--- src/rtl/evt_window_sched_pkg.sv ---
// rtl/evt_window_sched_pkg.sv - shared types and width helpers for the windowed event scheduler
package evt_window_sched_pkg;

    typedef enum logic [1:0] {
        IDLE  = 2'd0,
        RUN   = 2'd1,
        DRAIN = 2'd2
    } state_t;

    function automatic int chan_width(input int n);
        return (n > 1) ? $clog2(n) : 1;
    endfunction

    localparam int CHW = chan_width(4);

endpackage

--- src/rtl/evt_window_sched_if.sv ---
// rtl/evt_window_sched_if.sv - snapshot readout stream between scheduler and consumer
interface evt_window_sched_if #(
    parameter int N_CH = 4,
    parameter int CW   = 16
);
    localparam int CH_W = evt_window_sched_pkg::chan_width(N_CH);

    logic [CW-1:0]   data_out;
    logic [CH_W-1:0] chan_out;
    logic            valid_out;
    logic            ready_in;
    logic            last_out;

    modport master (
        output data_out,
        output chan_out,
        output valid_out,
        output last_out,
        input  ready_in
    );

    modport slave (
        input  data_out,
        input  chan_out,
        input  valid_out,
        input  last_out,
        output ready_in
    );
endinterface

--- src/rtl/evt_window_sched_sat_counter.sv ---
// rtl/evt_window_sched_sat_counter.sv - saturating event counter with sync clear
module sat_counter #(
    parameter int CW = 16
) (
    input  logic          clk_in,
    input  logic          rst_in,
    input  logic          clr_in,
    input  logic          inc_in,
    output logic [CW-1:0] next_out
);
    logic [CW-1:0] count_q;
    logic [CW-1:0] count_d;
    logic [CW-1:0] inc_val;

    // next_out ignores the clear so a boundary snapshot still sees this cycle's event
    always_comb begin
        inc_val = count_q;
        if (inc_in && (count_q != {CW{1'b1}})) begin
            inc_val = count_q + CW'(1);
        end
        count_d = clr_in ? '0 : inc_val;
    end

    always_ff @(posedge clk_in) begin
        if (!rst_in) begin
            count_q <= '0;
        end else begin
            count_q <= count_d;
        end
    end

    assign next_out = inc_val;
endmodule

--- src/rtl/evt_window_sched.sv ---
// rtl/evt_window_sched.sv - window timer, boundary snapshot and per-channel readout stream
module evt_window_sched
    import evt_window_sched_pkg::*;
#(
    parameter int N_CH          = 4,
    parameter int CW            = 16,
    parameter int WINDOW_CYCLES = 1000
) (
    input  logic                  clk_in,
    input  logic                  rst_in,
    input  logic                  enable_in,
    input  logic [N_CH-1:0]       evt_in,
    output logic                  window_done_out,
    output logic                  overrun_out,
    evt_window_sched_if.master    m_if
);
    localparam int CH_W = chan_width(N_CH);
    localparam int TW   = $clog2(WINDOW_CYCLES);

    state_t          state_q, state_d;
    logic [TW-1:0]   timer_q, timer_d;
    logic [CH_W-1:0] chan_q, chan_d;
    logic [CW-1:0]   data_q, data_d;
    logic            valid_q, valid_d;
    logic            last_q, last_d;
    logic            wdone_q, wdone_d;
    logic            ovr_q, ovr_d;
    logic [CW-1:0]   snap_q [N_CH];
    logic [CW-1:0]   snap_d [N_CH];
    logic [CW-1:0]   cnt_next [N_CH];

    logic boundary;
    logic cnt_clr;
    logic hs;
    logic last_hs;
    logic load;

    assign boundary = enable_in && (timer_q == TW'(WINDOW_CYCLES - 1));
    assign cnt_clr  = !enable_in || boundary;
    assign hs       = valid_q && m_if.ready_in;
    assign last_hs  = hs && last_q;

    for (genvar i = 0; i < N_CH; i++) begin : g_ch
        sat_counter #(.CW(CW)) u_cnt (
            .clk_in   (clk_in),
            .rst_in   (rst_in),
            .clr_in   (cnt_clr),
            .inc_in   (enable_in && evt_in[i]),
            .next_out (cnt_next[i])
        );
    end

    always_comb begin
        state_d = state_q;
        chan_d  = chan_q;
        ovr_d   = ovr_q;
        snap_d  = snap_q;
        wdone_d = boundary;
        timer_d = cnt_clr ? '0 : timer_q + TW'(1);

        // A boundary is taken unless a drain is still in progress; finishing the
        // drain on the boundary cycle frees the snapshot registers in time.
        load = boundary && ((state_q != DRAIN) || last_hs);
        if (boundary && !load) begin
            ovr_d = 1'b1;
        end

        case (state_q)
            IDLE: begin
                if (enable_in) begin
                    state_d = RUN;
                end
            end
            RUN: begin
                if (!enable_in) begin
                    state_d = IDLE;
                end
            end
            DRAIN: begin
                if (hs) begin
                    if (last_q) begin
                        state_d = enable_in ? RUN : IDLE;
                        chan_d  = '0;
                    end else begin
                        chan_d = chan_q + CH_W'(1);
                    end
                end
            end
            default: state_d = IDLE;
        endcase

        if (load) begin
            state_d = DRAIN;
            chan_d  = '0;
            for (int i = 0; i < N_CH; i++) begin
                snap_d[i] = cnt_next[i];
            end
        end

        valid_d = (state_d == DRAIN);
        last_d  = valid_d && (chan_d == CH_W'(N_CH - 1));
        data_d  = snap_d[chan_d];
    end

    always_ff @(posedge clk_in) begin
        if (!rst_in) begin
            state_q <= IDLE;
            timer_q <= '0;
            chan_q  <= '0;
            data_q  <= '0;
            valid_q <= 1'b0;
            last_q  <= 1'b0;
            wdone_q <= 1'b0;
            ovr_q   <= 1'b0;
            for (int i = 0; i < N_CH; i++) begin
                snap_q[i] <= '0;
            end
        end else begin
            state_q <= state_d;
            timer_q <= timer_d;
            chan_q  <= chan_d;
            data_q  <= data_d;
            valid_q <= valid_d;
            last_q  <= last_d;
            wdone_q <= wdone_d;
            ovr_q   <= ovr_d;
            for (int i = 0; i < N_CH; i++) begin
                snap_q[i] <= snap_d[i];
            end
        end
    end

    assign m_if.data_out   = data_q;
    assign m_if.chan_out   = chan_q;
    assign m_if.valid_out  = valid_q;
    assign m_if.last_out   = last_q;
    assign window_done_out = wdone_q;
    assign overrun_out     = ovr_q;
endmodule

--- src/flat_wrapper.sv ---
// flat-port wrapper written by rule: the top's interface ports become plain ports
module evt_window_sched_flat import evt_window_sched_pkg::*;
#(
    parameter int N_CH          = 4,
    parameter int CW            = 16,
    parameter int WINDOW_CYCLES = 1000
)
  (clk_in, rst_in, enable_in, evt_in, window_done_out, overrun_out, m_if_data_out, m_if_chan_out, m_if_valid_out, m_if_last_out, m_if_ready_in);
  evt_window_sched_if #(.N_CH(N_CH), .CW(CW)) m_if_i ();
  input  logic clk_in;
  input  logic rst_in;
  input  logic enable_in;
  input  logic [N_CH-1:0] evt_in;
  output logic window_done_out;
  output logic overrun_out;
  output wire logic [$bits(m_if_i.data_out)-1:0] m_if_data_out;
  output wire logic [$bits(m_if_i.chan_out)-1:0] m_if_chan_out;
  output wire logic [$bits(m_if_i.valid_out)-1:0] m_if_valid_out;
  output wire logic [$bits(m_if_i.last_out)-1:0] m_if_last_out;
  input wire logic [$bits(m_if_i.ready_in)-1:0] m_if_ready_in;
  assign m_if_data_out = m_if_i.data_out;
  assign m_if_chan_out = m_if_i.chan_out;
  assign m_if_valid_out = m_if_i.valid_out;
  assign m_if_last_out = m_if_i.last_out;
  assign m_if_i.ready_in = m_if_ready_in;
  evt_window_sched #(.N_CH(N_CH), .CW(CW), .WINDOW_CYCLES(WINDOW_CYCLES)) u_core (.clk_in(clk_in), .rst_in(rst_in), .enable_in(enable_in), .evt_in(evt_in), .window_done_out(window_done_out), .overrun_out(overrun_out), .m_if(m_if_i));
endmodule
--- config.mk ---
export PLATFORM = asap7
export DESIGN_NAME = evt_window_sched_flat
export DESIGN_NICKNAME = d
export VERILOG_FILES = /design/src/rtl/evt_window_sched_pkg.sv /design/src/rtl/evt_window_sched_if.sv /design/src/rtl/evt_window_sched_sat_counter.sv /design/src/rtl/evt_window_sched.sv /design/src/flat_wrapper.sv
export SDC_FILE = /design/constraint.sdc
export NUM_CORES = 1
export LEC_CHECK = 0
export ABC_AREA = 1
export BUFFER_PORTS_ARGS = -buffer_cell BUFx2_ASAP7_75t_R
export CAP_MARGIN = 30
export CORE_ASPECT_RATIO = 1.1
export CORE_MARGIN = 0.75
export CORE_UTILIZATION = 53
export CORNER = BC
export CTS_CLUSTER_DIAMETER = 30
export DETAILED_ROUTE_END_ITERATION = 12
export PLACE_DENSITY = 0.76
export SYNTH_ARGS = -nofsm -noshare
export SYNTH_HDL_FRONTEND = slang
export SYNTH_SLANG_ARGS = --single-unit
--- constraint.sdc ---
# times in ps, capacitances in fF
create_clock -name clk_in -period 208 [get_ports clk_in]
set_clock_uncertainty 15 [all_clocks]
set_input_delay 41.6 -clock clk_in [delete_from_list [all_inputs] [get_ports clk_in]]
set_output_delay 41.6 -clock clk_in [all_outputs]
set_load 1 [all_outputs]
Word-level counts from Yosys, hierarchy flattened
Cells that the tools add are included.

storage, ports and cells
  register bits after elaboration = 162

operators by class
  multiplexer cells = 19
  order comparisons = 1
  $add $sub $neg = 6
  bitwise gates (word level) = 2
  equal/unequal tests = 10
  reductions and logical operators = 20

operators by type and width
  kind                     count
  $mux W16                 6
  $add A16 B1 Y16 const B  4
  $mux W64                 1
  $ne A16 B16 Y1 const B   4
  $bmux W16 S2             1
  $mux W2                  9
  $logic_and A1 B1 Y1      14
  $add A10 B1 Y10 const B  1
  $eq A10 B10 Y1 const B   1
  $eq A2 B2 Y1 const B     3
  $pmux W2 S3              1
  $ge A3 B3 Y1 const B     1
  $not A2 Y3               1
  $add A2 B1 Y2 const B    1
  $eq A2 B1 Y1 const B     1
  $logic_not A1 Y1         2
  $logic_not A2 Y1         1
  $logic_or A1 B1 Y1       2
  $ne A2 B2 Y1 const B     1
  $reduce_or A2 Y1         1
  $mux W1                  1
  $not A1 Y1               1

Depth between registers and ports, before layout
Gate-level depths: netlist of the first run.

  depth after elaboration = 9
  mapped depth = 12
  mapped depth without buffers = 11

Hierarchy
From an unflattened synthesis of the first run, not the netlist that was laid out.

second synthesis, totals
  cells, all modules = 1224
  area total of the unflattened synthesis = 149.955 µm²

modules (own cells, without submodules)
  module            area an instance (µm²)  instances  sequential area each (µm²)  cells an instance
  evt_window_sched  76.647                  1          28.285                      612
  sat_counter       18.327                  4          4.666                       153

Worst setup path after synthesis of the first run
Ideal clock, no wire load.

  path type = register to register
  from = register u_core.timer_q[0]
  to = register u_core.timer_q[3]
  period minus slack after synthesis = 235.5 ps
  arrival = 205.4 ps
  required time = 177.9 ps
  path buffers = 2
  slack = -27.5 ps
  library setup time = 15.1 ps
  stages on the path, launching flop included = 11
  cell sequence = DFFHQNx1 NOR2x2 AND2x4 NAND2x2 NOR2x1 INVx1 AND2x2 INVx2 BUFx4f BUFx6f AOI21x1

between the ends
  longest elaborated chain between the ends = 4

RTL lines
  item                                                                     line                     source
  start: declaration                                                       evt_window_sched.sv:21   logic [TW-1:0] timer_q, timer_d;
  start signal: assignment                                                 evt_window_sched.sv:120  timer_q <= timer_d;
  parallel branches: the longest is 4 deep, another holds $add A10 B1 Y10  --

Several ways; the timed one is not identified.
A chain may end at the register's enable or synchronous reset.

Final worst setup path of the first run
  from = register u_core.timer_q[1]
  to = register u_core.g_ch[0].u_cnt.count_q[0]

between the ends
  longest elaborated chain between the ends = 4

RTL lines
  item                               line                                source
  $eq A10 B10 Y1                     evt_window_sched.sv:38              assign boundary = enable_in && (timer_q == TW'(WINDOW_CYCLES - 1));
  $logic_and A1 B1 Y1                evt_window_sched.sv:38
  $logic_or A1 B1 Y1                 evt_window_sched.sv:39              assign cnt_clr = !enable_in || boundary;
  $reduce_or A2 Y1 (no source line)  --
  end signal: assignment             evt_window_sched_sat_counter.sv:28  count_q <= count_d;
  end: declaration                   evt_window_sched_sat_counter.sv:11  logic [CW-1:0] count_q;

Every way passes these cells.

==> results of run 1 <==
==> power by group through the flow <==
| stage | clock [mW] | combinational (mW) | sequential, mW |
|---|---|---|---|
| after floorplan | 0 | 0.0741 | 1.21 |
| after global placement | 0 | 0.107 | 1.21 |
| after detailed placement | 0 | 0.108 | 1.21 |
| after CTS | 1.26 | 0.119 | 1.18 |
| after global routing | 1.30 | 0.143 | 1.17 |
| final | 1.26 | 0.139 | 1.18 |
==> worst max-delay path, delay by kind of cell (launching register included) <==
family | cells | cell delay (ps)
AND/OR/NAND/NOR | 6 | 77
flip-flops | 1 | 46
buffers and inverters | 5 | 71
==> metrics by stage <==
| step | util | cell area, µm² | hold slack (ps) | setup slack, ps |
|---|---|---|---|---|
| after CTS | 0.666 | 155 | 5.37 | -17.6 |
| final | 0.696 | 162 | 6.82 | -26.9 |
| after floorplan | - | 127 | 27.5 | -25.6 |
| after global routing | 0.696 | 162 | 4.51 | -36.3 |
| after global placement | 0.623 | 145 | 28.2 | -20.0 |
| after detailed placement | 0.623 | 145 | 28.5 | -23.8 |
==> cell usage in the layout (no fill, tap or decap), types with 42 or more instances in the layout <==
master,instances
NAND2x1,72
NOR2x2,70
BUFx3,163
AND3x1,47
AO21x1,45
INVx1,81
AND2x2,42
NOR2x1,89
DFFHQNx1,159
OAI21x1,61
AOI21x1,115
==> cell families after synthesis <==
kind of cell | synth area share
AOI/OAI and AO/OA | 0.206
xor gates and xnor gates | 0.0564
buffers and inverters | 0.0664
DFF | 0.376
and+or+nand+nor | 0.295
==> routing by layer <==
layer | routed length, µm | track usage | part of all wire
M6 | 0 | 0 | 0
M5 | 53 | 0.0226 | 0.021
M2 | 937 | 0.230 | 0.38
M7 | 0 | 0 | 0
M4 | 127 | 0.0188 | 0.051
M3 | 1380 | 0.238 | 0.55
==> layout make-up <==
type | instances | area [µm²]
clock inverters | 7 | 0.642
repair buffers | 243 | 25.4
repair inverters | 2 | 0.219
clock buffers | 25 | 5.53
inverters | 91 | 4.29
multi-input cells | 673 | 75.9
well taps | 118 | 3.44
fillers | 1106 | 70.8
flip-flops and latches | 161 | 47.0
==> registers in the layout, indices dropped and copies added (netlist names) <==
name,count
u_core.state_q,1
u_core.m_if.last_out,1
u_core.m_if.valid_out,1
u_core.m_if.data_out,16
u_core.overrun_out,1
u_core.m_if.chan_out,2
u_core.g_ch.u_cnt.count_q,64
u_core.snap_q,64
u_core.window_done_out,1
u_core.timer_q,10
==> worst paths after layout <==
path                                          end  cells after the start              start
setup / recovery  u_core.g_ch[0].u_cnt.count_q[0]                     11  u_core.timer_q[1]
hold / removal             u_core.window_done_out                      4             rst_in
setup reg to reg  u_core.g_ch[0].u_cnt.count_q[0]                     11  u_core.timer_q[1]
hold reg to reg                 u_core.snap_q[36]                      2  u_core.snap_q[36]
==> timing repair <==
| action | in CTS | in global routing |
|---|---|---|
| endpoints found under the setup margin | 147 | 150 |
| setup buffers | 13 | 14 |
| gates cloned | 3 | 6 |
| resized for setup | 36 | 106 |
| pin swaps | 28 | 47 |
| hold buffers | 2 | 0 |
| endpoints found under the hold margin | 7 | 0 |
==> results.yml, run 1 <==
setup_path:
  required_ps: 246
  max_stage_delay_ps: 46
  crit_top_cell: "NOR2x2"
  endpoint_kind: "register"
  critical_path.max_fanout: 7
  slowest_stage: "DFFHQNx1"
  cp_data_arrival_time_ps: 273
  crit_type: "reg -> reg"
  reg2reg_slack_ps: -27
  cp_cell_sequence: "NOR2x2 > AND2x4 > NAND2x2 > BUFx3 > BUFx6f > NOR2x2 > INVx2 > AND2x4 > INVx8 > BUFx12f > NOR2x2"
  cp-start-kind: "register"
routing:
  avgRoutedWirePerCell_um: 1.89
  drcViolationCount: 0
  first_pass_iters: 4
  routed_via_density: 6.54
  drt_iter0_drc: 106
  wl_um: 2500
  drtAntennaViolNets: 0
  vias: 8638
synthesis:
  synth_cell_type_count: 33
  synth_top_area_frac: 0.376
  postSynthRegisterBits: 161
  yosysSeqAreaShare: 0.376
  yosysTopAreaCell: "DFFHQNx1"
  synth.cell_area_um2: 125
  synth_most_common_cell: "DFFHQNx1"
  synthTopCellsByArea: "DFFHQNx1, AOI21x1, NOR2x1"
  synth_common_cells: "DFFHQNx1, NOR2x1, AOI21x1"
  async_reset_ff_frac: 0
  synthFlopType: "DFFHQNx1"
  syn-num-nets: 978
  syn_inst: 970
  ys_warn_count: 1
  avgSynthCellArea_um2: 0.129
run_status:
  violations: "negative setup slack"
  outcome: "finished, violations left"
clock_tree:
  clkSinkCount: 161
  cts_buffer_depth: 2
  cts_buffers: 17
  root_buffer: "BUFx4"
  clk_latency_ps: 63
  cts_tree: "built"
  clk_pin_slew_ps: 13
  cts_htree_levels: 4
timing:
  setup_viol: 148
  fin_crit_ps: 235
  final-max-slew-violation-count: 0
  max_slew_margin: 0.815
  timing.fmax_mhz: 4260
  fin_ws_ps: -26.9
  worst_slew_pin_slew_ps: 59.1
  tns_ps: -2251
  fin_crit_sh: 1.13
  final_hold_viol_count: 0
  rsz0062_at_grt: "true"
global_routing:
  grt_pass1_wl_um: 3830
  grt-ovfl-total: 0
  grt_max_degree: 38
  grt_usage: 0.106
  grt_pass1_vias: 8083
pwr:
  power_mw: 2.57
  p_int_mw: 2.01
  p_leak_nw: 126
  seqPwrFrac: 0.458
  p_comb_frac: 0.054
  p_clk_frac: 0.489
  irDropWorstVdd_uv: 6920
  powerDensity_mw_per_mm2: 15800
  p_switching_mw: 0.561
  switching_share: 0.218
hold_path:
  min_path_type: "in -> reg"
die:
  die-area_um2: 284
  die-width_um: 16.1
  ios: 30
  die_h_um: 17.6
  rows: 59
  start_util: 0.536
  coreArea_um2: 233
final_layout:
  drive_above_1_share: 0.427
  antenna_cells: 0
  nets: 1197
  syn2layout_area_growth_pct: 29.9
  finalNonFillerCells: 1320
placement:
  portBuffers: 29
  placed_cells: 1252
  place_congestion: 0.543
  dp_hpwl_um: 1800
flow_run:
  max_cap_viol_count: 0
Note: power is estimated with default switching activity, not from simulation.
==> inputs of run 2 (changes only) <==
--- a/config.mk
+++ b/config.mk
@@ -14,7 +14,7 @@
 export CORNER = BC
 export CTS_CLUSTER_DIAMETER = 30
 export DETAILED_ROUTE_END_ITERATION = 12
-export PLACE_DENSITY = 0.76
+export PLACE_DENSITY = 0.77
 export SYNTH_ARGS = -nofsm -noshare
 export SYNTH_HDL_FRONTEND = slang
 export SYNTH_SLANG_ARGS = --single-unit
==> run 2 against run 1 <==
  * Non-clock buffer count increased by 1
  * The run still ends with negative setup slack unresolved
  * Cell count barely moved
  * Core utilization fell by 1.9 points
  * First-iteration DRC count fell by 8.5%
  * Highest routed layer unchanged
==> results.yml, run 2 (synthesized netlist as in run 1, its figures left out) <==
setup_path:
  rr_endpoint: "u_core.m_if.data_out[0]"
  critical_path.max_fanout: 6
  cp_data_arrival_time_ps: 260
  reg2regPathDepth: 11
  r2r_start: "u_core.timer_q[0]"
  reg2reg_slack_ps: -18
  endpoint_kind: "register"
  crit_type: "reg -> reg"
  required_ps: 242
  cp-start-kind: "register"
global_routing:
  grt_pass1_wl_um: 3740
  grt_usage: 0.103
  grt-ovfl-total: 0
  grt_max_degree: 30
  grt_pass1_vias: 8028
final_layout:
  syn2layout_area_growth_pct: 26.3
  final_cell_mix: "BUFx3, DFFHQNx1, NOR2x1"
  antenna_cells: 0
  layout_commonest_cell: "BUFx3"
  fill_cells: 1151
  final_core_util: 0.678
  drive_above_1_share: 0.392
  nets: 1198
clock_tree:
  cts_tree: "built"
  cts_buffers: 17
  clk_pin_slew_ps: 15
  cts_buffer_depth: 2
  clkSinkCount: 161
  cts_htree_levels: 4
  root_buffer: "BUFx4"
  clk_latency_ps: 65
timing:
  final-max-slew-violation-count: 0
  timing.fmax_mhz: 4430
  fin_crit_sh: 1.08
  final_hold_viol_count: 0
  max_slew_margin: 0.807
  fin_crit_ps: 226
  worst_slew_pin_slew_ps: 61.7
  rsz0062_at_grt: "true"
  setup_viol: 133
  fin_ws_ps: -17.6
  tns_ps: -920
routing:
  first_pass_iters: 4
  drtAntennaViolNets: 0
  routed_via_density: 6.41
  vias: 8474
  m4_wirelength_um: 96
  drt_iter0_drc: 97
  m2Wirelength_um: 904
  route.m3.wl_um: 1310
  drcViolationCount: 0
  avgRoutedWirePerCell_um: 1.78
  wl_um: 2350
placement:
  dp_hpwl_um: 1780
  portBuffers: 29
  dp_slack_ps: -20.8
  place_congestion: 0.541
die:
  ios: 30
  rows: 59
  coreArea_um2: 233
  start_util: 0.536
  die-width_um: 16.1
  die-area_um2: 284
  die_h_um: 17.6
hold_path:
  min_path_type: "in -> reg"
  whs_path_depth: 4
  worstHoldStart: "rst_in"
  holdPathEnd: "u_core.window_done_out"
pwr:
  p_leak_nw: 121
  powerDensity_mw_per_mm2: 16400
  power_mw: 2.58
  irDropWorstVdd_uv: 6740
run_status:
  violations: "negative setup slack"
  outcome: "finished, violations left"
flow_run:
  max_cap_viol_count: 0
-- run 2: power breakdown --
group	internal, mW	switching (mW)	total (mW)	leakage (nW)
combinational	0.0550	0.0667	0.122	88.2
sequential	1.17	0.00323	1.17	26.6
clock	0.786	0.502	1.29	6.08
total	2.01	0.572	2.58	121
-- run 2: routing by layer --
metal | track usage | part of all wire | vias up
M5 | 0.0241 | 0.015 | 0
M2 | 0.221 | 0.39 | 4635
M3 | 0.234 | 0.56 | 257
M7 | 0 | 0 | -
M1 | - | - | 3543
M6 | 0 | 0 | 0
M4 | 0.0159 | 0.041 | 39
-- run 2: worst max-delay path by stage --
stage,startpoint,to,slack [ps]
after floorplan,u_core.timer_q[0],u_core.m_if.data_out[13],-26
after global placement,enable_in,u_core.m_if.data_out[6],-18
after detailed placement,enable_in,u_core.m_if.data_out[5],-21
after CTS,u_core.timer_q[1],u_core.m_if.data_out[12],-15
after global routing,u_core.g_ch[2].u_cnt.count_q[12],u_core.m_if.data_out[0],-23
final,u_core.timer_q[0],u_core.m_if.data_out[0],-18
-- run 2: worst max-delay path: stages (launching register included) --
cell and delay [ps]:
DFFHQNx1 45, NOR2x2 12, AND2x4 16, NAND2x2 9, NOR2x2 10, NAND2x2 16, BUFx6f 21, INVx6 9
BUFx6f 16, AOI21x1 14, OAI21x1 12, AOI21x1 9
-- run 2: final cells by class --
| class | instances | area (µm²) | share of cell area |
|---|---|---|---|
| Multi-Input combinational cell | 674 | 71.7 | 0.454 |
| Sequential cell | 161 | 47.0 | 0.297 |
| Timing Repair Buffer | 244 | 24.9 | 0.158 |
| Clock buffer | 23 | 5.47 | 0.0346 |
| Inverter | 91 | 4.36 | 0.0276 |
| Tap cell | 118 | 3.44 | 0.0218 |
| Clock inverter | 9 | 0.919 | 0.00582 |
| Timing Repair inverter | 1 | 0.102 | 0.000646 |
-- run 2: repair_timing --
action / CTS / global route
endpoints found under the hold margin: 5 / 0
resized for setup: 32 / 32
setup buffers: 10 / 12
hold buffers: 2 / 0
pin swaps: 46 / 24
gates cloned: 4 / 6
setup endpoints to repair: 128 / 147
-- run 2: stage by stage --
step	instances	hold slack (ps)	cell area, µm²
2_1_floorplan	970	27.5	127
3_3_place_gp	1255	29.9	145
3_5_place_dp	1255	29.9	145
5_1_grt	1321	6.60	158
6_report	1321	9.22	158
4_1_cts	1303	7.88	155
==> inputs of run 3 (changes only) <==
--- a/config.mk
+++ b/config.mk
@@ -14,6 +14,7 @@
 export CORNER = BC
 export CTS_CLUSTER_DIAMETER = 30
 export DETAILED_ROUTE_END_ITERATION = 12
+export MAX_ROUTING_LAYER = M5
 export PLACE_DENSITY = 0.77
 export SYNTH_ARGS = -nofsm -noshare
 export SYNTH_HDL_FRONTEND = slang
==> run 3 against run 2 <==
  * The flow still finishes with violations (negative setup slack)
  * Via count rose by 1.1%
  * Worst setup slack improved by 1.5 ps
  * First-iteration DRC count rose by 60%
  * Largest power group unchanged
  * Register-to-register slack improved by 2 ps
  * Critical endpoint is now u_core.m_if.data_out[4]
  * Combinational power rose by 4%
  * Clock-buffer cell count rose by 7
  * Die area did not move
  * Sequential power barely moved
==> results.yml, run 3 (synthesized netlist as in run 1, its figures left out) <==
placement:
  portBuffers: 29
  place_congestion: 0.598
  dp_hpwl_um: 1830
  place_area_um2: 145
die:
  die_h_um: 17.6
  rows: 59
  coreArea_um2: 233
  ios: 30
  start_util: 0.536
  die-area_um2: 284
  die-width_um: 16.1
run_status:
  violations: "negative setup slack"
  outcome: "finished, violations left"
pwr:
  p_int_mw: 2.11
  switching_share: 0.198
  power_mw: 2.63
  p_comb_frac: 0.048
  p_clk_frac: 0.505
  p_leak_nw: 121
  seqPwrFrac: 0.447
  p_switching_mw: 0.522
  powerDensity_mw_per_mm2: 16700
  irDropWorstVdd_uv: 9270
routing:
  vias: 8569
  routed_via_density: 6.50
  drtAntennaViolNets: 0
  wl_um: 2440
  avgRoutedWirePerCell_um: 1.85
  drcViolationCount: 0
  drt_iter0_drc: 155
  first_pass_iters: 3
timing:
  fin_crit_ps: 224
  fin_ws_ps: -16.1
  rsz0062_at_grt: "true"
  timing.fmax_mhz: 4460
  fin_crit_sh: 1.08
  worst_slew_pin_slew_ps: 59.2
  final_hold_viol_count: 0
  setup_viol: 146
  max_slew_margin: 0.815
  final-max-slew-violation-count: 0
global_routing:
  use_m2: 0.229
  grt_pass1_vias: 8130
  use_m4: 0.0168
  grt_max_degree: 30
  grt_pass1_wl_um: 3890
  use_m3: 0.241
  grt.busiest_layer: "M3"
  grt_usage: 0.138
  grt-ovfl-total: 0
clock_tree:
  clkSinkCount: 161
  cts_htree_levels: 4
  clk_pin_slew_ps: 12
  clk_latency_ps: 63
  cts_buffer_depth: 2
  cts_buffers: 17
  cts_tree: "built"
  root_buffer: "BUFx4"
setup_path:
  critPathBufInv: 4
  required_ps: 243
  critical_path.max_fanout: 15
  crit_type: "reg -> reg"
  crit_family: "simple AND/OR/NAND/NOR gates"
  cp-start-kind: "register"
  reg2reg_slack_ps: -16
  endpoint_kind: "register"
  slowest_stage: "DFFHQNx1"
  cp_cell_sequence: "NOR2x1 > AND3x4 > NAND2x2 > INVx2 > NAND2x2 > BUFx3 > INVx3 > BUFx12f > AOI21x1 > OAI21x1 > AOI21x1"
  cp_data_arrival_time_ps: 259
  max_stage_delay_ps: 41
final_layout:
  final_cell_mix: "BUFx3, DFFHQNx1, NOR2x1"
  stdcell_area_um2: 158
  drive_above_1_share: 0.388
  layout_commonest_cell: "BUFx3"
  nets: 1195
  syn2layout_area_growth_pct: 26.1
  antenna_cells: 0
hold_path:
  min_path_type: "in -> reg"
flow_run:
  max_cap_viol_count: 0
-- run 3: cell types whose count changed in the layout (fill, tap and decap cells not counted), moves of 3 or more --
cell / before / now
BUFx12: 1 / 6
INVx5: 4 / 0
BUFx4f: 8 / 5
BUFx2: 31 / 34
INVx6: 6 / 1
-- run 3: final timing paths --
path,startpoint,end,cells after the start
max,u_core.timer_q[7],u_core.m_if.data_out[4],11
min,rst_in,u_core.window_done_out,4
max reg2reg,u_core.timer_q[7],u_core.m_if.data_out[4],11
min reg2reg,u_core.snap_q[37],u_core.snap_q[37],2
-- run 3: power groups by stage --
stage	sequential [mW]	combinational (mW)	clock (mW)
floorplan	1.21	0.0741	0
global placement	1.21	0.103	0
detailed placement	1.21	0.103	0
CTS	1.18	0.113	1.33
global route	1.18	0.131	1.37
finish	1.18	0.127	1.33
-- run 3: layout make-up --
class / instances / area [µm²]
clock buffer: 30 / 6.46
clock inverter: 2 / 0.146
fill: 1119 / 75.5
inverter: 91 / 4.34
multi-input combinational: 673 / 71.4
sequential: 161 / 47.0
tap: 118 / 3.44
timing repair buffer: 241 / 24.7
timing repair inverter: 2 / 0.262
-- run 3: tightest hold or removal path: stages --
cell and delay (ps):
BUFx2 10, BUFx2 15, BUFx2 15, AND2x2 15
-- run 3: repair_timing --
item / in CTS / in global routing
setup endpoints to repair: 133 / 149
setup buffers: 10 / 12
pin swaps: 30 / 20
hold buffers: 2 / 0
cloned: 1 / 8
resized for setup: 30 / 34
hold endpoints to repair: 5 / 0
-- run 3: per-layer routing --
layer,vias up,part of all wire,routed length [µm]
M1,3535,-,-
M2,4745,0.38,934
M3,251,0.56,1380
M4,38,0.035,86
M5,0,0.017,41
M6,0,0,0
M7,-,0,0
-- run 3: metrics by stage --
| step | hold WS [ps] | cells | worst slack [ps] | util | setup TNS, ps |
|---|---|---|---|---|---|
| after floorplan | 27.5 | 970 | -25.6 | - | -1368 |
| after global placement | 30.0 | 1254 | -17.3 | 0.622 | -1100 |
| after detailed placement | 30.2 | 1254 | -19.1 | 0.622 | -1333 |
| after CTS | 7.52 | 1299 | -13.8 | 0.662 | -327 |
| after global routing | 6.90 | 1318 | -23.6 | 0.676 | -2189 |
| final | 9.43 | 1318 | -16.1 | 0.676 | -1282 |
